The PDK used here is ASAP7 with modified .lib files: the timing, capacitance and power values were changed, while the .lef, .gds and wire RC files are unchanged. All results below are for the modified .lib, and differ from what the original PDK gives.

### src/rtl/gmii_rx_preamble_strip_if.sv
// rtl/gmii_rx_preamble_strip_if.sv - GMII receive pins and payload stream bundle; stats signals only with GMII_RX_PREAMBLE_STATS_EN
interface gmii_rx_preamble_strip_if
`ifdef GMII_RX_PREAMBLE_STATS_EN
  #(parameter int STAT_W = 16)
`endif
  ;
  logic [7:0] mac_gmii_rxd;
  logic       mac_gmii_rx_dv;
  logic       mac_gmii_rx_er;
  logic [7:0] m_axis_tdata;
  logic       m_axis_tvalid;
  logic       m_axis_tlast;
  logic       m_axis_tuser;
  logic       preamble_sfd_valid;
  logic [3:0] preamble_len;
`ifdef GMII_RX_PREAMBLE_STATS_EN
  logic [STAT_W-1:0] stat_good_sfd;
  logic [STAT_W-1:0] stat_bad_preamble;
  logic [STAT_W-1:0] stat_rx_err_frames;

  modport slave (
    input  mac_gmii_rxd, mac_gmii_rx_dv, mac_gmii_rx_er,
    output m_axis_tdata, m_axis_tvalid, m_axis_tlast, m_axis_tuser,
    output preamble_sfd_valid, preamble_len,
    output stat_good_sfd, stat_bad_preamble, stat_rx_err_frames
  );

  modport master (
    output mac_gmii_rxd, mac_gmii_rx_dv, mac_gmii_rx_er,
    input  m_axis_tdata, m_axis_tvalid, m_axis_tlast, m_axis_tuser,
    input  preamble_sfd_valid, preamble_len,
    input  stat_good_sfd, stat_bad_preamble, stat_rx_err_frames
  );
`else
  modport slave (
    input  mac_gmii_rxd, mac_gmii_rx_dv, mac_gmii_rx_er,
    output m_axis_tdata, m_axis_tvalid, m_axis_tlast, m_axis_tuser,
    output preamble_sfd_valid, preamble_len
  );

  modport master (
    output mac_gmii_rxd, mac_gmii_rx_dv, mac_gmii_rx_er,
    input  m_axis_tdata, m_axis_tvalid, m_axis_tlast, m_axis_tuser,
    input  preamble_sfd_valid, preamble_len
  );
`endif
endinterface

### src/rtl/gmii_rx_preamble_strip.sv
// rtl/gmii_rx_preamble_strip.sv - GMII RX preamble/SFD check and strip to a framed byte stream; optional counters via GMII_RX_PREAMBLE_STATS_EN
module gmii_rx_preamble_strip #(
  parameter int MIN_PREAMBLE_LEN = 7,
  parameter int MAX_PREAMBLE_LEN = 15,
  parameter int STAT_W           = 16
) (
  input logic                     mac_gmii_rx_clk,
  input logic                     mac_gmii_rx_rst,
  gmii_rx_preamble_strip_if.slave bus
);
  typedef enum logic [1:0] {
    S_IDLE     = 2'd0,
    S_PREAMBLE = 2'd1,
    S_PAYLOAD  = 2'd2,
    S_DROP     = 2'd3
  } state_t;

  localparam logic [3:0] MIN_LEN  = 4'(MIN_PREAMBLE_LEN);
  localparam logic [3:0] MAX_LEN  = 4'(MAX_PREAMBLE_LEN);
  localparam logic [7:0] PRE_BYTE = 8'h55;
  localparam logic [7:0] SFD_BYTE = 8'hD5;

  state_t     state, state_nxt;
  logic [3:0] cnt, cnt_nxt;
  logic [7:0] hold_data, hold_data_nxt;
  logic       hold_full, hold_full_nxt;
  logic       err_flag, err_flag_nxt;
  logic [7:0] tdata, tdata_nxt;
  logic       tvalid, tvalid_nxt;
  logic       tlast, tlast_nxt;
  logic       tuser, tuser_nxt;
  logic       sfd_valid, sfd_valid_nxt;
  logic [3:0] plen, plen_nxt;
  logic       bad_evt;

  logic [7:0] rxd;
  logic       rx_dv;
  logic       rx_er;

  assign rxd   = bus.mac_gmii_rxd;
  assign rx_dv = bus.mac_gmii_rx_dv;
  assign rx_er = bus.mac_gmii_rx_er;

  always_comb begin
    state_nxt     = state;
    cnt_nxt       = cnt;
    hold_data_nxt = hold_data;
    hold_full_nxt = hold_full;
    err_flag_nxt  = err_flag;
    tdata_nxt     = 8'd0;
    tvalid_nxt    = 1'b0;
    tlast_nxt     = 1'b0;
    tuser_nxt     = 1'b0;
    sfd_valid_nxt = 1'b0;
    plen_nxt      = plen;
    bad_evt       = 1'b0;

    case (state)
      S_IDLE: begin
        if (rx_dv) begin
          if (!rx_er && rxd == PRE_BYTE) begin
            state_nxt = S_PREAMBLE;
            cnt_nxt   = 4'd1;
          end else begin
            state_nxt = S_DROP;
          end
        end
      end

      S_PREAMBLE: begin
        if (!rx_dv) begin
          state_nxt = S_IDLE;
        end else if (rx_er) begin
          state_nxt = S_DROP;
          bad_evt   = 1'b1;
        end else if (rxd == PRE_BYTE) begin
          // Comparing before incrementing keeps cnt from ever wrapping past 15.
          if (cnt >= MAX_LEN) begin
            state_nxt = S_DROP;
            bad_evt   = 1'b1;
          end else begin
            cnt_nxt = cnt + 4'd1;
          end
        end else if (rxd == SFD_BYTE && cnt >= MIN_LEN) begin
          state_nxt     = S_PAYLOAD;
          sfd_valid_nxt = 1'b1;
          plen_nxt      = cnt;
          err_flag_nxt  = 1'b0;
          hold_full_nxt = 1'b0;
        end else begin
          state_nxt = S_DROP;
          bad_evt   = 1'b1;
        end
      end

      S_PAYLOAD: begin
        // One byte of lookahead so tlast can ride on the final byte when dv falls.
        if (rx_dv) begin
          if (hold_full) begin
            tvalid_nxt = 1'b1;
            tdata_nxt  = hold_data;
          end
          hold_data_nxt = rxd;
          hold_full_nxt = 1'b1;
          if (rx_er) begin
            err_flag_nxt = 1'b1;
          end
        end else begin
          if (hold_full) begin
            tvalid_nxt = 1'b1;
            tdata_nxt  = hold_data;
            tlast_nxt  = 1'b1;
            tuser_nxt  = err_flag;
          end
          hold_full_nxt = 1'b0;
          state_nxt     = S_IDLE;
        end
      end

      S_DROP: begin
        if (!rx_dv) begin
          state_nxt = S_IDLE;
        end
      end

      default: begin
        state_nxt = S_DROP;
      end
    endcase
  end

  always_ff @(posedge mac_gmii_rx_clk) begin
    if (mac_gmii_rx_rst) begin
      state     <= S_DROP;
      cnt       <= 4'd0;
      hold_data <= 8'd0;
      hold_full <= 1'b0;
      err_flag  <= 1'b0;
      tdata     <= 8'd0;
      tvalid    <= 1'b0;
      tlast     <= 1'b0;
      tuser     <= 1'b0;
      sfd_valid <= 1'b0;
      plen      <= 4'd0;
    end else begin
      state     <= state_nxt;
      cnt       <= cnt_nxt;
      hold_data <= hold_data_nxt;
      hold_full <= hold_full_nxt;
      err_flag  <= err_flag_nxt;
      tdata     <= tdata_nxt;
      tvalid    <= tvalid_nxt;
      tlast     <= tlast_nxt;
      tuser     <= tuser_nxt;
      sfd_valid <= sfd_valid_nxt;
      plen      <= plen_nxt;
    end
  end

  assign bus.m_axis_tdata       = tdata;
  assign bus.m_axis_tvalid      = tvalid;
  assign bus.m_axis_tlast       = tlast;
  assign bus.m_axis_tuser       = tuser;
  assign bus.preamble_sfd_valid = sfd_valid;
  assign bus.preamble_len       = plen;

`ifdef GMII_RX_PREAMBLE_STATS_EN
  logic [STAT_W-1:0] good_cnt;
  logic [STAT_W-1:0] bad_cnt;
  logic [STAT_W-1:0] errf_cnt;
  logic              errf_evt;

  assign errf_evt = tvalid_nxt & tlast_nxt & tuser_nxt;

  // Counters saturate at all-ones so software can tell overflow from a small count.
  always_ff @(posedge mac_gmii_rx_clk) begin
    if (mac_gmii_rx_rst) begin
      good_cnt <= '0;
      bad_cnt  <= '0;
      errf_cnt <= '0;
    end else begin
      assert (!(sfd_valid_nxt && bad_evt));
      if (sfd_valid_nxt && !(&good_cnt)) begin
        good_cnt <= good_cnt + STAT_W'(1);
      end
      if (bad_evt && !(&bad_cnt)) begin
        bad_cnt <= bad_cnt + STAT_W'(1);
      end
      if (errf_evt && !(&errf_cnt)) begin
        errf_cnt <= errf_cnt + STAT_W'(1);
      end
    end
  end

  assign bus.stat_good_sfd      = good_cnt;
  assign bus.stat_bad_preamble  = bad_cnt;
  assign bus.stat_rx_err_frames = errf_cnt;
`else
  logic unused_stats;
  assign unused_stats = bad_evt ^ (STAT_W > 0);
`endif
endmodule

### src/flat_wrapper.sv
// flat-port wrapper written by rule: the top's interface ports become plain ports
module gmii_rx_preamble_strip_flat 
#(
  parameter int MIN_PREAMBLE_LEN = 7,
  parameter int MAX_PREAMBLE_LEN = 15,
  parameter int STAT_W           = 16
)
  (mac_gmii_rx_clk, mac_gmii_rx_rst, bus_mac_gmii_rxd, bus_mac_gmii_rx_dv, bus_mac_gmii_rx_er, bus_m_axis_tdata, bus_m_axis_tvalid, bus_m_axis_tlast, bus_m_axis_tuser, bus_preamble_sfd_valid, bus_preamble_len);
  gmii_rx_preamble_strip_if bus_i ();
  input logic mac_gmii_rx_clk;
  input logic mac_gmii_rx_rst;
  input wire logic [$bits(bus_i.mac_gmii_rxd)-1:0] bus_mac_gmii_rxd;
  input wire logic [$bits(bus_i.mac_gmii_rx_dv)-1:0] bus_mac_gmii_rx_dv;
  input wire logic [$bits(bus_i.mac_gmii_rx_er)-1:0] bus_mac_gmii_rx_er;
  output wire logic [$bits(bus_i.m_axis_tdata)-1:0] bus_m_axis_tdata;
  output wire logic [$bits(bus_i.m_axis_tvalid)-1:0] bus_m_axis_tvalid;
  output wire logic [$bits(bus_i.m_axis_tlast)-1:0] bus_m_axis_tlast;
  output wire logic [$bits(bus_i.m_axis_tuser)-1:0] bus_m_axis_tuser;
  output wire logic [$bits(bus_i.preamble_sfd_valid)-1:0] bus_preamble_sfd_valid;
  output wire logic [$bits(bus_i.preamble_len)-1:0] bus_preamble_len;
  assign bus_i.mac_gmii_rxd = bus_mac_gmii_rxd;
  assign bus_i.mac_gmii_rx_dv = bus_mac_gmii_rx_dv;
  assign bus_i.mac_gmii_rx_er = bus_mac_gmii_rx_er;
  assign bus_m_axis_tdata = bus_i.m_axis_tdata;
  assign bus_m_axis_tvalid = bus_i.m_axis_tvalid;
  assign bus_m_axis_tlast = bus_i.m_axis_tlast;
  assign bus_m_axis_tuser = bus_i.m_axis_tuser;
  assign bus_preamble_sfd_valid = bus_i.preamble_sfd_valid;
  assign bus_preamble_len = bus_i.preamble_len;
  gmii_rx_preamble_strip #(.MIN_PREAMBLE_LEN(MIN_PREAMBLE_LEN), .MAX_PREAMBLE_LEN(MAX_PREAMBLE_LEN), .STAT_W(STAT_W)) u_core (.mac_gmii_rx_clk(mac_gmii_rx_clk), .mac_gmii_rx_rst(mac_gmii_rx_rst), .bus(bus_i));
endmodule
### config.mk
export PLATFORM = asap7
export DESIGN_NAME = gmii_rx_preamble_strip_flat
export DESIGN_NICKNAME = d
export VERILOG_FILES = /design/src/rtl/gmii_rx_preamble_strip_if.sv /design/src/rtl/gmii_rx_preamble_strip.sv /design/src/flat_wrapper.sv
export SDC_FILE = /design/constraint.sdc
export NUM_CORES = 1
export LEC_CHECK = 0
export ABC_CLOCK_PERIOD_IN_PS = 495
export BUFFER_PORTS_ARGS = -buffer_cell BUFx2_ASAP7_75t_R
export CAP_MARGIN = 5
export CELL_PAD_IN_SITES_DETAIL_PLACEMENT = 0
export CELL_PAD_IN_SITES_GLOBAL_PLACEMENT = 2
export CORE_AREA = 1.2 1.2 9 9.2
export CORNER = TC
export DETAILED_ROUTE_END_ITERATION = 16
export DIE_AREA = 0 0 10.2 10.4
export MAX_ROUTING_LAYER = M5
export PLACE_DENSITY = 0.8
export RECOVER_POWER = 50
export SETUP_SLACK_MARGIN = 50.0
export SYNTH_ARGS = -nofsm -noshare
export SYNTH_HDL_FRONTEND = slang
export SYNTH_SLANG_ARGS = --single-unit
export TC_NLDM_LIB_FILES = /design/modified/asap7sc7p5t_AO_RVT_TT_nldm_211120.lib /design/modified/asap7sc7p5t_INVBUF_RVT_TT_nldm_220122.lib /design/modified/asap7sc7p5t_OA_RVT_TT_nldm_211120.lib /design/modified/asap7sc7p5t_SIMPLE_RVT_TT_nldm_211120.lib /design/modified/asap7sc7p5t_SEQ_RVT_TT_nldm_220123.lib
### constraint.sdc
# times in ps, capacitances in fF
create_clock -name mac_gmii_rx_clk -period 495 [get_ports mac_gmii_rx_clk]
set_input_delay 49.5 -clock mac_gmii_rx_clk [delete_from_list [all_inputs] [get_ports mac_gmii_rx_clk]]
set_output_delay 49.5 -clock mac_gmii_rx_clk [all_outputs]
set_load 2 [all_outputs]
### asap7_excerpts/config.mk
# Excerpt of asap7/config.mk
# A value set with ?= is a default, which the design's own settings replace.
export DONT_USE_CELLS          = *x1p*_ASAP7* *xp*_ASAP7*
export DONT_USE_CELLS          += SDF* ICG*
export IO_PLACER_H             ?= M4
export IO_PLACER_V             ?= M5
export MIN_ROUTING_LAYER       ?= M2
export MIN_CLK_ROUTING_LAYER   ?= M4
export MAX_ROUTING_LAYER       ?= M7
### asap7_excerpts/tech.lef
# Excerpt of asap7/lef/asap7_tech_1x_201209.lef
LAYER M2
  TYPE ROUTING ;
  DIRECTION HORIZONTAL ;
  WIDTH 0.018 ;
  PITCH 0.045 0.036 ;
END M2
LAYER M3
  TYPE ROUTING ;
  DIRECTION VERTICAL ;
  PITCH 0.036 ;
  WIDTH 0.018 ;
END M3
LAYER M4
  TYPE ROUTING ;
  DIRECTION HORIZONTAL ;
  PITCH 0.048 ;
  WIDTH 0.024 ;
END M4
LAYER M5
  TYPE ROUTING ;
  DIRECTION VERTICAL ;
  PITCH 0.048 ;
  WIDTH 0.024 ;
END M5
LAYER M6
  TYPE ROUTING ;
  DIRECTION HORIZONTAL ;
  PITCH 0.064 ;
  WIDTH 0.032 ;
END M6
LAYER M7
  TYPE ROUTING ;
  DIRECTION VERTICAL ;
  PITCH 0.064 ;
  WIDTH 0.032 ;
  TYPE ROUTING ;
  DIRECTION VERTICAL ;
END M7
# Excerpt of asap7/lef/asap7sc7p5t_28_R_1x_220121a.lef
SITE asap7sc7p5t
  CLASS CORE ;
  SIZE 0.054 BY 0.270 ;
END asap7sc7p5t
### asap7_excerpts/setRC.tcl
# Excerpt of asap7/setRC.tcl
# kohm/um and fF/um, for estimates until the routed wires are extracted.
set_layer_rc -layer M2 -resistance 4.62311E-02 -capacitance 1.84542E-01
set_layer_rc -layer M3 -resistance 3.63251E-02 -capacitance 1.53955E-01
set_layer_rc -layer M4 -resistance 2.03083E-02 -capacitance 1.89434E-01
set_layer_rc -layer M5 -resistance 1.93005E-02 -capacitance 1.71593E-01
set_layer_rc -layer M6 -resistance 1.18619E-02 -capacitance 1.76146E-01
set_layer_rc -layer M7 -resistance 1.25311E-02 -capacitance 1.47030E-01
set_wire_rc -signal -resistance 3.23151E-02 -capacitance 1.73323E-01
set_wire_rc -clock -resistance 5.13971E-02 -capacitance 1.44549E-01
### asap7_excerpts/modified/cells.lib
/* Modified .lib (not the original ASAP7 values) */
/* Excerpt of the modified library that the flow read. It holds, for a selection of cell families,
   the type with the most total area after synthesis of run 1. Some cells of the worst setup path
   after layout of run 1 are included. Some of that path's arcs have their delay table, with only
   the index points near the path's slews and loads. Of an arc's conditions, only those that set its
   delay on the path are kept. The other tables are samples, cut to their first index points. Units
   and nominal conditions, the same in each file, are given once. Everything else is left out. */
/* /design/modified/asap7sc7p5t_AO_RVT_TT_nldm_211120.lib (modified) */
library (asap7sc7p5t_AO_RVT_TT_nldm_211120) {
  delay_model : table_lookup;
  capacitive_load_unit (1,ff);
  leakage_power_unit : "1pW";
  time_unit : "1ps";
  voltage_unit : "1V";
  nom_voltage : 0.7;
  lu_table_template (delay_template_7x7_x1) {
    variable_1 : input_net_transition;
    variable_2 : total_output_net_capacitance;
  }
  cell (AO21x2_ASAP7_75t_R) {
    area : 0.10206;
    pin (Y) {
      direction : output;
      function : "(A1 * A2) + (B)";
      timing () {
        related_pin : "A1";
        timing_sense : positive_unate;
        timing_type : combinational;
        cell_fall (delay_template_7x7_x1) {
          index_1 ("5, 10, 20");
          index_2 ("1.44, 2.88");
          values ( \
            "26.9585, 30.8371", \
            "28.5178, 32.3766", \
            "32.1706, 36.0252" \
          );
        }
      }
    }
    pin (A1) {
      direction : input;
      capacitance : 0.634226;
    }
    pin (A2) {
      direction : input;
      capacitance : 0.651852;
    }
    pin (B) {
      direction : input;
      capacitance : 0.652588;
    }
  }
  cell (AO32x1_ASAP7_75t_R) {
    area : 0.11664;
    pin (Y) {
      direction : output;
      function : "(A1 * A2 * A3) + (B1 * B2)";
      timing () {
        related_pin : "B1";
        timing_sense : positive_unate;
        timing_type : combinational;
        when : "(A1 * A2 * !A3 * B2)";
        cell_fall (delay_template_7x7_x1) {
          index_1 ("10, 20, 40");
          index_2 ("0.72, 1.44");
          values ( \
            "32.7966, 36.713", \
            "36.0339, 39.8496", \
            "43.2788, 47.079" \
          );
        }
      }
    }
    pin (A1) {
      direction : input;
      capacitance : 0.572735;
    }
    pin (A2) {
      direction : input;
      capacitance : 0.475234;
    }
    pin (A3) {
      direction : input;
      capacitance : 0.530473;
    }
    pin (B1) {
      direction : input;
      capacitance : 0.505078;
    }
    pin (B2) {
      direction : input;
      capacitance : 0.457292;
    }
  }
  cell (AOI211x1_ASAP7_75t_R) {
    area : 0.17496;
    leakage_power () {
      value : 108.741;
    }
    pin (Y) {
      direction : output;
      function : "(!A1 * !B * !C) + (!A2 * !B * !C)";
    }
    pin (A1) {
      direction : input;
      capacitance : 0.936341;
    }
    pin (A2) {
      direction : input;
      capacitance : 1.03177;
    }
    pin (B) {
      direction : input;
      capacitance : 1.00397;
    }
    pin (C) {
      direction : input;
      capacitance : 1.09918;
    }
  }
}
/* /design/modified/asap7sc7p5t_INVBUF_RVT_TT_nldm_220122.lib (modified) */
library (asap7sc7p5t_INVBUF_RVT_TT_nldm_211120) {
  lu_table_template (delay_template_7x7_x1) {
    variable_1 : input_net_transition;
    variable_2 : total_output_net_capacitance;
  }
  power_lut_template (power_template_7x7_x1) {
    variable_1 : input_transition_time;
    variable_2 : total_output_net_capacitance;
  }
  cell (BUFx2_ASAP7_75t_R) {
    area : 0.0729;
    leakage_power () {
      value : 214.189;
    }
    pin (Y) {
      direction : output;
      function : "A";
      timing () {
        related_pin : "A";
        timing_sense : positive_unate;
        timing_type : combinational;
        cell_rise (delay_template_7x7_x1) {
          index_1 ("5, 10, 20");
          index_2 ("1.44, 2.88, 5.76");
          values ( \
            "11.9974, 14.3463, 18.579", \
            "13.2567, 15.5563, 19.8666", \
            "15.5454, 17.8605, 22.0746" \
          );
        }
      }
    }
    pin (A) {
      direction : input;
      capacitance : 0.411395;
    }
  }
  cell (INVx1_ASAP7_75t_R) {
    area : 0.04374;
    leakage_power () {
      value : 60.3674;
    }
    pin (Y) {
      direction : output;
      function : "!A";
      timing () {
        related_pin : "A";
        timing_sense : negative_unate;
        timing_type : combinational;
        cell_fall (delay_template_7x7_x1) {
          index_1 ("20, 40, 80, 160");
          index_2 ("1.44, 2.88, 5.76");
          values ( \
            "10.2982, 14.1693, 21.3267", \
            "13.7234, 18.9291, 26.9877", \
            "18.2628, 25.5614, 36.2997", \
            "24.054, 34.1614, 49.0708" \
          );
        }
      }
      internal_power () {
        related_pin : "A";
        rise_power (power_template_7x7_x1) {
          index_1 ("5, 10");
          index_2 ("0.72, 1.44");
          values ( \
            "0.132518, 0.135985", \
            "0.126698, 0.129969" \
          );
        }
      }
    }
    pin (A) {
      direction : input;
      capacitance : 0.557935;
    }
  }
}
/* /design/modified/asap7sc7p5t_OA_RVT_TT_nldm_211120.lib (modified) */
library (asap7sc7p5t_OA_RVT_TT_nldm_211120) {
  lu_table_template (delay_template_7x7_x1) {
    variable_1 : input_net_transition;
    variable_2 : total_output_net_capacitance;
  }
  power_lut_template (power_template_7x7_x1) {
    variable_1 : input_transition_time;
    variable_2 : total_output_net_capacitance;
  }
  cell (OA211x2_ASAP7_75t_R) {
    area : 0.11664;
    leakage_power () {
      value : 144.186;
    }
    pin (Y) {
      direction : output;
      function : "(A1 * B * C) + (A2 * B * C)";
      timing () {
        related_pin : "A1";
        timing_sense : positive_unate;
        timing_type : combinational;
        cell_rise (delay_template_7x7_x1) {
          index_1 ("5, 10");
          index_2 ("1.44, 2.88");
          values ( \
            "17.7135, 20.5325", \
            "18.6622, 21.4847" \
          );
        }
      }
      internal_power () {
        related_pin : "C";
        when : "(!A1 * A2 * B)";
        rise_power (power_template_7x7_x1) {
          index_1 ("5, 10");
          index_2 ("1.44, 2.88, 5.76");
          values ( \
            "0.189749, 0.195982, 0.203945", \
            "0.187762, 0.194135, 0.202645" \
          );
        }
      }
    }
    pin (A1) {
      direction : input;
      capacitance : 0.385593;
    }
    pin (A2) {
      direction : input;
      capacitance : 0.408357;
    }
    pin (B) {
      direction : input;
      capacitance : 0.311111;
    }
    pin (C) {
      direction : input;
      capacitance : 0.319519;
    }
  }
}
/* /design/modified/asap7sc7p5t_SIMPLE_RVT_TT_nldm_211120.lib (modified) */
library (asap7sc7p5t_SIMPLE_RVT_TT_nldm_211120) {
  lu_table_template (delay_template_7x7_x1) {
    variable_1 : input_net_transition;
    variable_2 : total_output_net_capacitance;
  }
  cell (AND3x1_ASAP7_75t_R) {
    area : 0.08748;
    leakage_power () {
      value : 150.132;
    }
    pin (Y) {
      direction : output;
      function : "(A * B * C)";
      timing () {
        related_pin : "A";
        timing_sense : positive_unate;
        timing_type : combinational;
        cell_rise (delay_template_7x7_x1) {
          index_1 ("5, 10");
          index_2 ("0.72, 1.44, 2.88");
          values ( \
            "13.1419, 15.4114, 19.2925", \
            "13.9194, 16.2172, 20.0538" \
          );
        }
      }
    }
    pin (A) {
      direction : input;
      capacitance : 0.536677;
    }
    pin (B) {
      direction : input;
      capacitance : 0.503244;
    }
    pin (C) {
      direction : input;
      capacitance : 0.502584;
    }
  }
  cell (NAND2x1_ASAP7_75t_R) {
    area : 0.08748;
    leakage_power () {
      value : 128.642;
    }
    pin (Y) {
      direction : output;
      function : "(!A) + (!B)";
      timing () {
        related_pin : "A";
        timing_sense : negative_unate;
        timing_type : combinational;
        cell_rise (delay_template_7x7_x1) {
          index_1 ("5, 10");
          index_2 ("0.72, 1.44, 2.88");
          values ( \
            "6.22626, 8.00478, 11.4737", \
            "7.2555, 9.0924, 12.5497" \
          );
        }
      }
    }
    pin (A) {
      direction : input;
      capacitance : 1.12881;
    }
    pin (B) {
      direction : input;
      capacitance : 1.12898;
    }
  }
  cell (NOR2x1_ASAP7_75t_R) {
    area : 0.08748;
    leakage_power () {
      value : 126.377;
    }
    pin (Y) {
      direction : output;
      function : "(!A * !B)";
      timing () {
        related_pin : "A";
        timing_sense : negative_unate;
        timing_type : combinational;
        cell_rise (delay_template_7x7_x1) {
          index_1 ("5, 10, 20");
          index_2 ("0.72, 1.44, 2.88");
          values ( \
            "9.02126, 11.7484, 17.1208", \
            "10.4828, 13.2314, 18.6318", \
            "12.8032, 15.8618, 21.2911" \
          );
        }
      }
    }
    pin (A) {
      direction : input;
      capacitance : 0.981333;
    }
    pin (B) {
      direction : input;
      capacitance : 0.996836;
    }
  }
  cell (OR3x1_ASAP7_75t_R) {
    area : 0.08748;
    leakage_power () {
      value : 106.689;
    }
    pin (Y) {
      direction : output;
      function : "(A) + (B) + (C)";
    }
    pin (A) {
      direction : input;
      capacitance : 0.63883;
    }
    pin (B) {
      direction : input;
      capacitance : 0.597307;
    }
    pin (C) {
      direction : input;
      capacitance : 0.597616;
    }
  }
  cell (OR4x1_ASAP7_75t_R) {
    area : 0.10206;
    pin (Y) {
      direction : output;
      function : "(A) + (B) + (C) + (D)";
      timing () {
        related_pin : "B";
        timing_sense : positive_unate;
        timing_type : combinational;
        cell_fall (delay_template_7x7_x1) {
          index_1 ("20, 40, 80");
          index_2 ("0.72, 1.44, 2.88, 5.76");
          values ( \
            "23.2725, 25.7946, 29.8831, 36.7312", \
            "26.1497, 28.6633, 32.7769, 39.6174", \
            "30.6217, 33.2703, 37.5036, 44.5357" \
          );
        }
      }
    }
    pin (A) {
      direction : input;
      capacitance : 0.643869;
    }
    pin (B) {
      direction : input;
      capacitance : 0.596003;
    }
    pin (C) {
      direction : input;
      capacitance : 0.591599;
    }
    pin (D) {
      direction : input;
      capacitance : 0.612611;
    }
  }
  cell (OR4x2_ASAP7_75t_R) {
    area : 0.11664;
    pin (Y) {
      direction : output;
      function : "(A) + (B) + (C) + (D)";
      timing () {
        related_pin : "D";
        timing_sense : positive_unate;
        timing_type : combinational;
        cell_fall (delay_template_7x7_x1) {
          index_1 ("10, 20");
          index_2 ("2.88, 5.76");
          values ( \
            "31.7449, 36.3389", \
            "32.8899, 37.4927" \
          );
        }
      }
    }
    pin (A) {
      direction : input;
      capacitance : 0.641792;
    }
    pin (B) {
      direction : input;
      capacitance : 0.595703;
    }
    pin (C) {
      direction : input;
      capacitance : 0.59219;
    }
    pin (D) {
      direction : input;
      capacitance : 0.610997;
    }
  }
}
/* /design/modified/asap7sc7p5t_SEQ_RVT_TT_nldm_220123.lib (modified) */
library (asap7sc7p5t_SEQ_RVT_TT_nldm_220123) {
  lu_table_template (delay_template_7x7) {
    variable_1 : input_net_transition;
    variable_2 : total_output_net_capacitance;
  }
  power_lut_template (passive_power_template_7x1) {
    variable_1 : input_transition_time;
  }
  cell (DFFHQNx1_ASAP7_75t_R) {
    area : 0.2916;
    leakage_power () {
      value : 261.9;
    }
    pin (QN) {
      direction : output;
      function : "IQN";
      timing () {
        related_pin : "CLK";
        timing_sense : non_unate;
        timing_type : rising_edge;
        cell_rise (delay_template_7x7) {
          index_1 ("20, 40");
          index_2 ("5.76, 11.52");
          values ( \
            "51.4757, 67.0745", \
            "55.0426, 70.6504" \
          );
        }
      }
    }
    pin (CLK) {
      direction : input;
      capacitance : 0.541199;
      internal_power () {
        when : "(!D * !QN)";
        fall_power (passive_power_template_7x1) {
          index_1 ("5, 10, 20");
          values ( \
            "0.482023, 0.47914, 0.474185" \
          );
        }
      }
    }
    pin (D) {
      direction : input;
      capacitance : 0.637057;
    }
    ff (IQN,IQNN) {
      clocked_on : "CLK";
      next_state : "!D";
    }
  }
}
# results with the modified .lib
The excerpt's cells in the synthesized netlist of run 1
cells by type
  cell              count  area of all instances (um2)
  DFFHQNx1          32     9.331
  OA211x2           14     1.633
  INVx1             34     1.487
  BUFx2             19     1.385
  NAND2x1           13     1.137
  NOR2x1            11     0.962
  OR3x1             11     0.962
  OR4x1             8      0.816
  AND3x1            4      0.350
  AOI211x1          2      0.350
  AO32x1            1      0.117
  OR4x2             1      0.117
  AO21x2            1      0.102
  other types (16)  31     3.660
  total             182    22.409

Slew, load and delay along the final worst setup path of run 1
Extracted parasitics: loads include the wires, and delays are computed at the effective capacitance, not at the whole load.

launch
  path kind = reg-to-reg
  clock arrival at the launching flip-flop = 33.6 ps

arcs
  cell      arc        edges         wire delay to the input (ps)  slew at the input (ps)  fanout  load (fF)  cell delay (ps)
  DFFHQNx1  CLK -> QN  rise -> rise  0.0                           21.7                    12      8.99       60.1
  INVx1     A -> Y     rise -> fall  0.6                           60.6                    4       2.69       21.5
  OR4x1     B -> Y     fall -> fall  0.1                           24.8                    2       1.52       26.7
  OR4x2     D -> Y     fall -> fall  0.1                           12.7                    4       3.29       32.6
  AO32x1    B1 -> Y    fall -> fall  0.1                           15.1                    2       1.10       36.4
  AO21x2    A1 -> Y    fall -> fall  0.1                           16.2                    1       0.82       29.1

end of the path
  arrival = 241.1 ps
  required time = 526.3 ps
  path slack = 285.2 ps

# results with the modified .lib
==> summary.md, run 1 <==
| Metric | Value |
|---|---|
| M3 usage | 0.0894 |
| Async SR Flop Fraction | 0 |
| CTS sink cnt | 32 |
| Worst hold margin | 37.1 ps |
| Cell area after layout | 24.5 µm² |
| Die H | 10.4 µm |
| Most Used Layer, Global Route | M2 |
| Vias in the first global route | 1433 |
| Initial Utilization | 0.371 |
| Worst-Margin Slew | 85.6 ps |
| DP Area | 24.0 µm² |
| Largest net degree at the start of global routing | 17 |
| Slew headroom | 0.732 |
| Final slew viol count | 0 |
| Yosys top cell area share | 0.416 |
| Fraction of layout cells with a size suffix above 1 | 0.321 |
| TritonRoute pass-1 iters | 2 |
| Hold_buf cts | 0 |
| Clock Tree Buf Depth | 2 |
| Finish-stage setup viols | 0 |
| Clock power frac | 0.322 |
| Mean Syn Cell Area | 0.123 µm² |
| RSZ-0062 raised after global routing | no |
| Maximum vdd drop | 1140 µV |
| Synth area leader | DFFHQNx1 |
| Leakage | 24.4 nW |
| Worst endpoint required time | 526 ps |
| Max Freq | 4.77 GHz |
| GR Util M4 | 0.0227 |
| Internal power | 0.0000876 W |
| Startpoint class of the critical path | register |
| CTS root buffer | BUFx2 |
| Worst Path Arrival | 241 ps |
| Power density cells | 5080 nW/µm² |
| Hpwl dp | 290 µm |
| Final hold violations | 0 |
| Crit. End Element | register |
| Port Buffers | 27 |
| Cells after synthesis | 182 |
| Final WL | 382 µm |
| Area Growth Syn to Fin | 9.44% |
| Drt initial violations | 21 |
| Maxcap violations | 0 |
| DR DRC count | 0 |
| TritonCTS buffer count | 5 |
| #FFs+latches synth | 32 |
| Hold Path Cell Cnt | 2 |
| Post-synthesis sequential area ratio | 0.416 |
| Synth top area cells | DFFHQNx1 42%, OA211x2 7.3%, INVx1 6.6%, BUFx2 6.2%, NAND2x1 5.1% |
| Tmin final | 210 ps |
| Global-route wire length before repair | 633 µm |
| Post-layout power | 0.000124 W |
| WS Path Type | reg -> reg |
| Syn_nets | 194 |
| DIE AREA | 106 µm² |
| I/O pin count | 28 |
| Aggregate global routing overflow | 0 |
| Hold WC Path Type | in -> reg |
| Post-synthesis cell type count | 29 |
| Outcome | finished, final reports clean |
| H-Tree Depth | 2 |
| Worst clock skew | 3.06 ps |
| Ys flop type | DFFHQNx1 |
| Commonest cells in the netlist | 34 x INVx1, 32 x DFFHQNx1, 19 x BUFx2 |
| Sequential Power Share | 0.555 |
| Final net count | 205 |
| Switching Fraction | 0.296 |
| Antenna violation net count after detailed routing | 0 |
| DIE WIDTH | 10.2 µm |
| Total global-route track usage | 0.0615 |
| Wire per inst | 1.52 µm |
| Avg Vias per Cell | 5.80 |
| Clock Latency Late Sink | 34 ps |
| DP Worst Slack | 288 ps |
| Critical path peak fanout | 12 |
| Total number of vias | 1457 |
| Final worst setup slack | 285 ps |
| Most common cell in the synthesized netlist | INVx1 |
| Antenna diodes | 0 |
| Clk pin slew, worst setup/hold paths | 22 ps |
| M2 usage | 0.0941 |
| Placer Congestion | 0.538 |
| Core ar. | 60.5 µm² |
| Postcts setup bufs | 0 |
| Setup TNS | 0 ps |
| Post-CTS resize count | 0 |
| Num rows | 29 |
| Tcrit/Tclk final | 0.424 |
| Synthesized area | 22.4 µm² |
| CTS tree | built |
| NetSw | 0.0000368 W |
| Logic pwr share | 0.122 |
| Worst reg-to-reg path cell count | 5 |
| Syn. warnings | 1 |
-- power by group through the flow --
stage	Sequential [W]	Combinational [W]	Clock, W
2_1_floorplan	0.0000706	0.0000150	0
3_3_place_gp	0.0000717	0.0000151	0
3_5_place_dp	0.0000717	0.0000151	0
4_1_cts	0.0000690	0.0000152	0.0000414
5_1_grt	0.0000692	0.0000160	0.0000437
6_report	0.0000691	0.0000152	0.0000401
-- final timing paths --
path,slack (ps),end,startpoint
min reg2reg,38,u_core.bus.m_axis_tdata[7],u_core.hold_data[7]
min,37,u_core.bus.m_axis_tlast,bus_mac_gmii_rx_dv
max reg2reg,285,u_core.cnt[3],u_core.state[1]
max,285,u_core.cnt[3],u_core.state[1]
-- kinds of logic (layout without fill, tap and decap cells) --
kind of cell           Yosys count  after routing  synth area share
and+or+nand+nor                 63             63             0.271
buffers and inverters           58             69             0.162
DFF                             32             32             0.416
AOI/OAI and AO/OA               29             29             0.150
-- metal layers --
metal | up-vias | part of all wire | routed length (µm)
M7 | - | 0 | 0
M6 | 0 | 0 | 0
M5 | 0 | 0.058 | 22
M4 | 22 | 0.073 | 28
M3 | 60 | 0.48 | 185
M2 | 764 | 0.38 | 145
M1 | 611 | - | -
-- registers in the layout, summed over array words and instances, names as in the netlist, 2 cells and up --
signal / cells
u_core.cnt: 4
u_core.bus.m_axis_tdata: 8
u_core.bus.preamble_len: 4
u_core.state: 2
u_core.hold_data: 8
-- worst max-delay path, cell delays in order, from the launching register on --
cell and delay [ps]:
DFFHQNx1 60, INVx1 21, OR4x1 27, OR4x2 33, AO32x1 36, AO21x2 29
-- per-stage QoR --
stage                     utilization  std cells
after floorplan                     -        182
after global placement          0.398        244
after detailed placement        0.398        244
after CTS                       0.406        251
after global routing            0.406        251
final                           0.406        251
-- area by class of cell --
class | instances | area, µm²
inverters | 35 | 1.60
clock inverters | 2 | 0.117
fillers | 309 | 35.9
well taps | 58 | 1.69
multi-input cells | 92 | 9.45
clock buffers | 5 | 0.365
repair buffers | 27 | 1.97
flip-flops and latches | 32 | 9.33
-- placed cells by master (no fill, tap or decap), drive strengths merged --
cell    instances
OR5             3
NAND2          13
INV            37
OA22            1
BUF            32
AO32            1
OR2             1
AOI21           2
AND3            4
AND2            3
NOR3            3
DFFHQN         32
OA21            4
OR4             9
AOI211          2
OR3            11
NOR2           11
AND4            5
AO21            4
OAI21           1
OA211          14
Note: power is estimated with default switching activity, not from simulation.
==> inputs of run 2 (changes only) <==
ABC_CLOCK_PERIOD_IN_PS = 190   (was 495)
CORE_AREA = 1.2 1.2 9.7 9.9   (was 1.2 1.2 9 9.2)
DIE_AREA = 0 0 10.9 11.1   (was 0 0 10.2 10.4)
PLACE_DENSITY = 0.72   (was 0.8)
clock period = 190 ps   (was 495 ps; I/O delays follow)
# results with the modified .lib
==> summary.md, run 2 (synthesis results as in run 1) <==
| Metric | Value |
|---|---|
| M4 routed WL | 22 µm |
| Clock Tree Buf Depth | 2 |
| TritonCTS buffer count | 5 |
| WL M2 | 178 µm |
| RSZ-0062 raised after global routing | yes |
| DP Worst Slack | 19.0 ps |
| Hpwl dp | 290 µm |
| Final net count | 224 |
| Most frequent cells in the layout | 35 x BUFx2, 33 x INVx1, 32 x DFFHQNx1 |
| Tmin final | 171 ps |
| TritonRoute pass-1 iters | 3 |
| CTS sink cnt | 32 |
| Most common cell after layout, fill and taps aside | BUFx2 |
| CTS tree | built |
| Worst clock skew | 3.38 ps |
| Worst hold margin | 4.94 ps |
| Drt initial violations | 23 |
| Antenna diodes | 0 |
| R2R Setup Slk | 19 ps |
| Clock Latency Late Sink | 35 ps |
| Finished Layout Cells | 275 |
| I/O pin count | 28 |
| RR Startpoint | u_core.state[0] |
| Final WL | 418 µm |
| Post-layout power | 0.000338 W |
| Die H | 11.1 µm |
| DR DRC count | 0 |
| Initial Utilization | 0.318 |
| Maxcap violations | 0 |
| Finish-stage setup viols | 0 |
| Num rows | 31 |
| Reg2Reg Capture Point | u_core.cnt[3] |
| WS Path Type | reg -> reg |
| Global-route wire length before repair | 661 µm |
| Avg Vias per Cell | 5.64 |
| Largest net degree at the start of global routing | 17 |
| Tcrit/Tclk final | 0.902 |
| Worst Path Arrival | 204 ps |
| Outcome | finished, final reports clean |
| Worst-Margin Slew | 58.0 ps |
| Clk pin slew, worst setup/hold paths | 25 ps |
| Total number of vias | 1551 |
| Core ar. | 70.5 µm² |
| Power density cells | 12700 nW/µm² |
| Worst reg-to-reg path cell count | 5 |
| Leakage | 30.2 nW |
| Final worst setup slack | 18.5 ps |
| H-Tree Depth | 2 |
| DIE WIDTH | 10.9 µm |
| Antenna violation net count after detailed routing | 0 |
| Critical Path End | u_core.cnt[3] |
| Placed cell count | 256 |
| Crit. End Element | register |
| Final slew viol count | 0 |
| Max Freq | 5.83 GHz |
| Wire per inst | 1.52 µm |
| Vias in the first global route | 1445 |
| Port Buffers | 27 |
| Critical path peak fanout | 9 |
| DIE AREA | 121 µm² |
| Final hold violations | 0 |
| Total global-route track usage | 0.0556 |
| Fraction of layout cells with a size suffix above 1 | 0.404 |
| Worst endpoint required time | 223 ps |
| Worst setup path start | u_core.state[0] |
| CTS root buffer | BUFx2 |
| Placer Congestion | 0.536 |
| Startpoint class of the critical path | register |
| Aggregate global routing overflow | 0 |
| Hold WC Path Type | in -> reg |
| Area Growth Syn to Fin | 18.9% |
| Slew headroom | 0.819 |
| Setup TNS | 0 ps |
| M3 routed WL | 196 µm |
| Maximum vdd drop | 3600 µV |
run 2: cell types whose count changed in the layout (fill, tap and decap cells not counted):
| cell | delta |
|---|---|
| BUFx3 | +13 |
| INVx1 | -2 |
| BUFx6f | +2 |
| BUFx2 | +3 |
| INVx2 | +3 |
| AND4x2 | +1 |
| INVx3 | -1 |
| NOR3x2 | +1 |
| OR4x2 | +1 |
| NOR3x1 | -1 |
| AND4x1 | -1 |
| INVx4 | +1 |
run 2: routing by layer:
layer  share of wire  GRT usage  vias to the layer above
M7                 0          -                        -
M6                 0          -                        0
M5             0.048     0.0186                        0
M4             0.053     0.0163                       19
M3              0.47     0.0805                       63
M2              0.43     0.0933                      817
M1                 -          -                      652
run 2: worst min-delay path by stage:
stage / start / end / slack, ps / depth (start not counted)
floorplan: bus_mac_gmii_rx_dv / u_core.bus.m_axis_tlast / 31 / 2
global placement: u_core.hold_data[5] / u_core.bus.m_axis_tdata[5] / 40 / 1
detailed placement: u_core.hold_data[5] / u_core.bus.m_axis_tdata[5] / 40 / 1
CTS: mac_gmii_rx_rst / u_core.err_flag / 4 / 2
global route: bus_mac_gmii_rxd[6] / u_core.hold_data[6] / 3 / 2
finish: bus_mac_gmii_rxd[6] / u_core.hold_data[6] / 5 / 2
run 2: stage by stage:
step	utilization	area [µm²]
after global placement	0.354	24.9
after CTS	0.371	26.2
final	0.378	26.7
after floorplan	-	22.6
after detailed placement	0.354	24.9
after global routing	0.378	26.7
run 2: report_power, final:
group	switching, W	internal (W)
Combinational	0.0000232	0.0000232
Clock	0.0000764	0.0000373
Sequential	0.00000437	0.000173
Total	0.000104	0.000233
run 2: what timing repair did:
item	CTS	global route
pin swaps	8	8
setup buffers	5	5
gates resized for setup	4	5
setup endpoints to repair	19	21
hold buffers	0	0
cloned	1	0
run 2: critical path: stages, from the launching register on:
cell and delay [ps]:
DFFHQNx1 38, BUFx2 24, NAND2x1 7, OR5x2 35, AO32x1 38, AO21x2 28
run 2: layout make-up:
| type | count | area [µm²] |
|---|---|---|
| fill | 372 | 43.9 |
| clock buffer | 5 | 0.365 |
| tap | 62 | 1.81 |
| clock inverter | 3 | 0.204 |
| inverter | 35 | 1.62 |
| multi-input combinational | 93 | 9.71 |
| timing repair buffer | 45 | 3.62 |
| sequential | 32 | 9.33 |
==> inputs of run 3 (changes only) <==
SETUP_SLACK_MARGIN = 5.0   (was 50.0)
# results with the modified .lib
==> summary.md, run 3 (synthesis results as in run 1) <==
| Metric | Value |
|---|---|
| Outcome | finished, final reports clean |
| Worst-Margin Slew | 87.1 ps |
| TritonCTS buffer count | 5 |
| Final core utilization | 0.359 |
| Slew headroom | 0.728 |
| Worst endpoint required time | 222 ps |
| Avg Vias per Cell | 5.55 |
| Hpwl dp | 293 µm |
| Worst Path Arrival | 209 ps |
| Placer Congestion | 0.527 |
| Clk pin slew, worst setup/hold paths | 24 ps |
| WS Path Type | reg -> reg |
| I/O pin count | 28 |
| R2R Setup Slk | 14 ps |
| Vias in the first global route | 1408 |
| Worst clock skew | 3.63 ps |
| M3 routed WL | 179 µm |
| Core ar. | 70.5 µm² |
| Most frequent cells in the layout | 35 x INVx1, 34 x BUFx2, 32 x DFFHQNx1 |
| Final WL | 389 µm |
| Leakage | 26.2 nW |
| Postcts setup bufs | 0 |
| Hold_buf cts | 0 |
| Clock power frac | 0.340 |
| Initial Utilization | 0.318 |
| Global-route wire length before repair | 640 µm |
| CTS sink cnt | 32 |
| WL M2 | 173 µm |
| Fraction of layout cells with a size suffix above 1 | 0.348 |
| Largest net degree at the start of global routing | 17 |
| Aggregate global routing overflow | 0 |
| Total global-route track usage | 0.0542 |
| Logic pwr share | 0.131 |
| H-Tree Depth | 2 |
| Max Freq | 5.67 GHz |
| Finish-stage setup viols | 0 |
| Power density cells | 13200 nW/µm² |
| Total number of vias | 1459 |
| Num rows | 31 |
| Internal power | 0.000232 W |
| Die H | 11.1 µm |
| # fillers | 346 |
| CTS tree | built |
| Wire per inst | 1.48 µm |
| Most common cell after layout, fill and taps aside | INVx1 |
| Antenna diodes | 0 |
| Final hold violations | 0 |
| DIE AREA | 121 µm² |
| Tmin final | 176 ps |
| Post-CTS resize count | 0 |
| Port Buffers | 27 |
| CTS root buffer | BUFx2 |
| DIE WIDTH | 10.9 µm |
| Crit. End Element | register |
| M4 routed WL | 20 µm |
| Critical path peak fanout | 4 |
| Clock Tree Buf Depth | 2 |
| Maxcap violations | 0 |
| Switching Fraction | 0.307 |
| Area Growth Syn to Fin | 12.9% |
| Maximum vdd drop | 3180 µV |
| Hold WC Path Type | in -> reg |
| Final net count | 212 |
| TritonRoute pass-1 iters | 2 |
| Final slew viol count | 0 |
| Startpoint class of the critical path | register |
| Tcrit/Tclk final | 0.928 |
| Clock Latency Late Sink | 35 ps |
| NetSw | 0.000103 W |
| Setup TNS | 0 ps |
| DR DRC count | 0 |
| Sequential Power Share | 0.529 |
| Antenna violation net count after detailed routing | 0 |
| RSZ-0062 raised after global routing | no |
| Drt initial violations | 39 |
run 3: changes by cell type in the layout (fill, tap and decap cells not counted), sizes merged:
cell	delta
BUF	-11
OR4	-1
run 3: metrics by stage:
| step | area, µm² | power [W] | cells | hold WS (ps) | setup WS (ps) |
|---|---|---|---|---|---|
| 2_1_floorplan | 22.4 | 0.000223 | 182 | 30.7 | 9.94 |
| 3_3_place_gp | 24.8 | 0.000229 | 255 | 39.4 | 18.7 |
| 3_5_place_dp | 24.8 | 0.000228 | 255 | 39.6 | 17.6 |
| 4_1_cts | 25.3 | 0.000337 | 263 | 4.79 | 14.3 |
| 5_1_grt | 25.3 | 0.000346 | 263 | 3.52 | 6.78 |
| 6_report | 25.3 | 0.000335 | 263 | 5.32 | 13.6 |
run 3: worst max-delay path, cell delays in order (launching register included):
cell and delay (ps):
DFFHQNx1 37, INVx1 12, OR4x1 25, OR4x2 33, AO32x1 37, AO21x2 29
run 3: final timing paths:
path,end,startpoint,depth (start not counted)
min,u_core.err_flag,mac_gmii_rx_rst,2
max reg2reg,u_core.cnt[3],u_core.state[1],5
min reg2reg,u_core.bus.m_axis_tdata[2],u_core.hold_data[2],1
max,u_core.cnt[3],u_core.state[1],5
run 3: area by class of cell:
class | instances | area, µm² | share of cell area
clock inverter | 3 | 0.204 | 0.00806
inverter | 35 | 1.60 | 0.0634
clock buffer | 5 | 0.365 | 0.0144
tap | 62 | 1.81 | 0.0714
multi-input combinational | 92 | 9.45 | 0.373
sequential | 32 | 9.33 | 0.369
timing repair buffer | 34 | 2.55 | 0.101
run 3: power by group through the flow:
stage	logic [W]	clock network, W	registers [W]
final	0.0000437	0.000114	0.000177
after global routing	0.0000461	0.000122	0.000178
after floorplan	0.0000391	0	0.000184
after detailed placement	0.0000441	0	0.000184
after CTS	0.0000442	0.000116	0.000177
after global placement	0.0000444	0	0.000184
run 3: routing by layer:
layer  share of wire  vias up  track usage
M4             0.051       19       0.0150
M5             0.039        0       0.0183
M3              0.46       57       0.0779
M6                 0        0            -
M1                 -      626            -
M7                 0        -            -
M2              0.44      757       0.0924
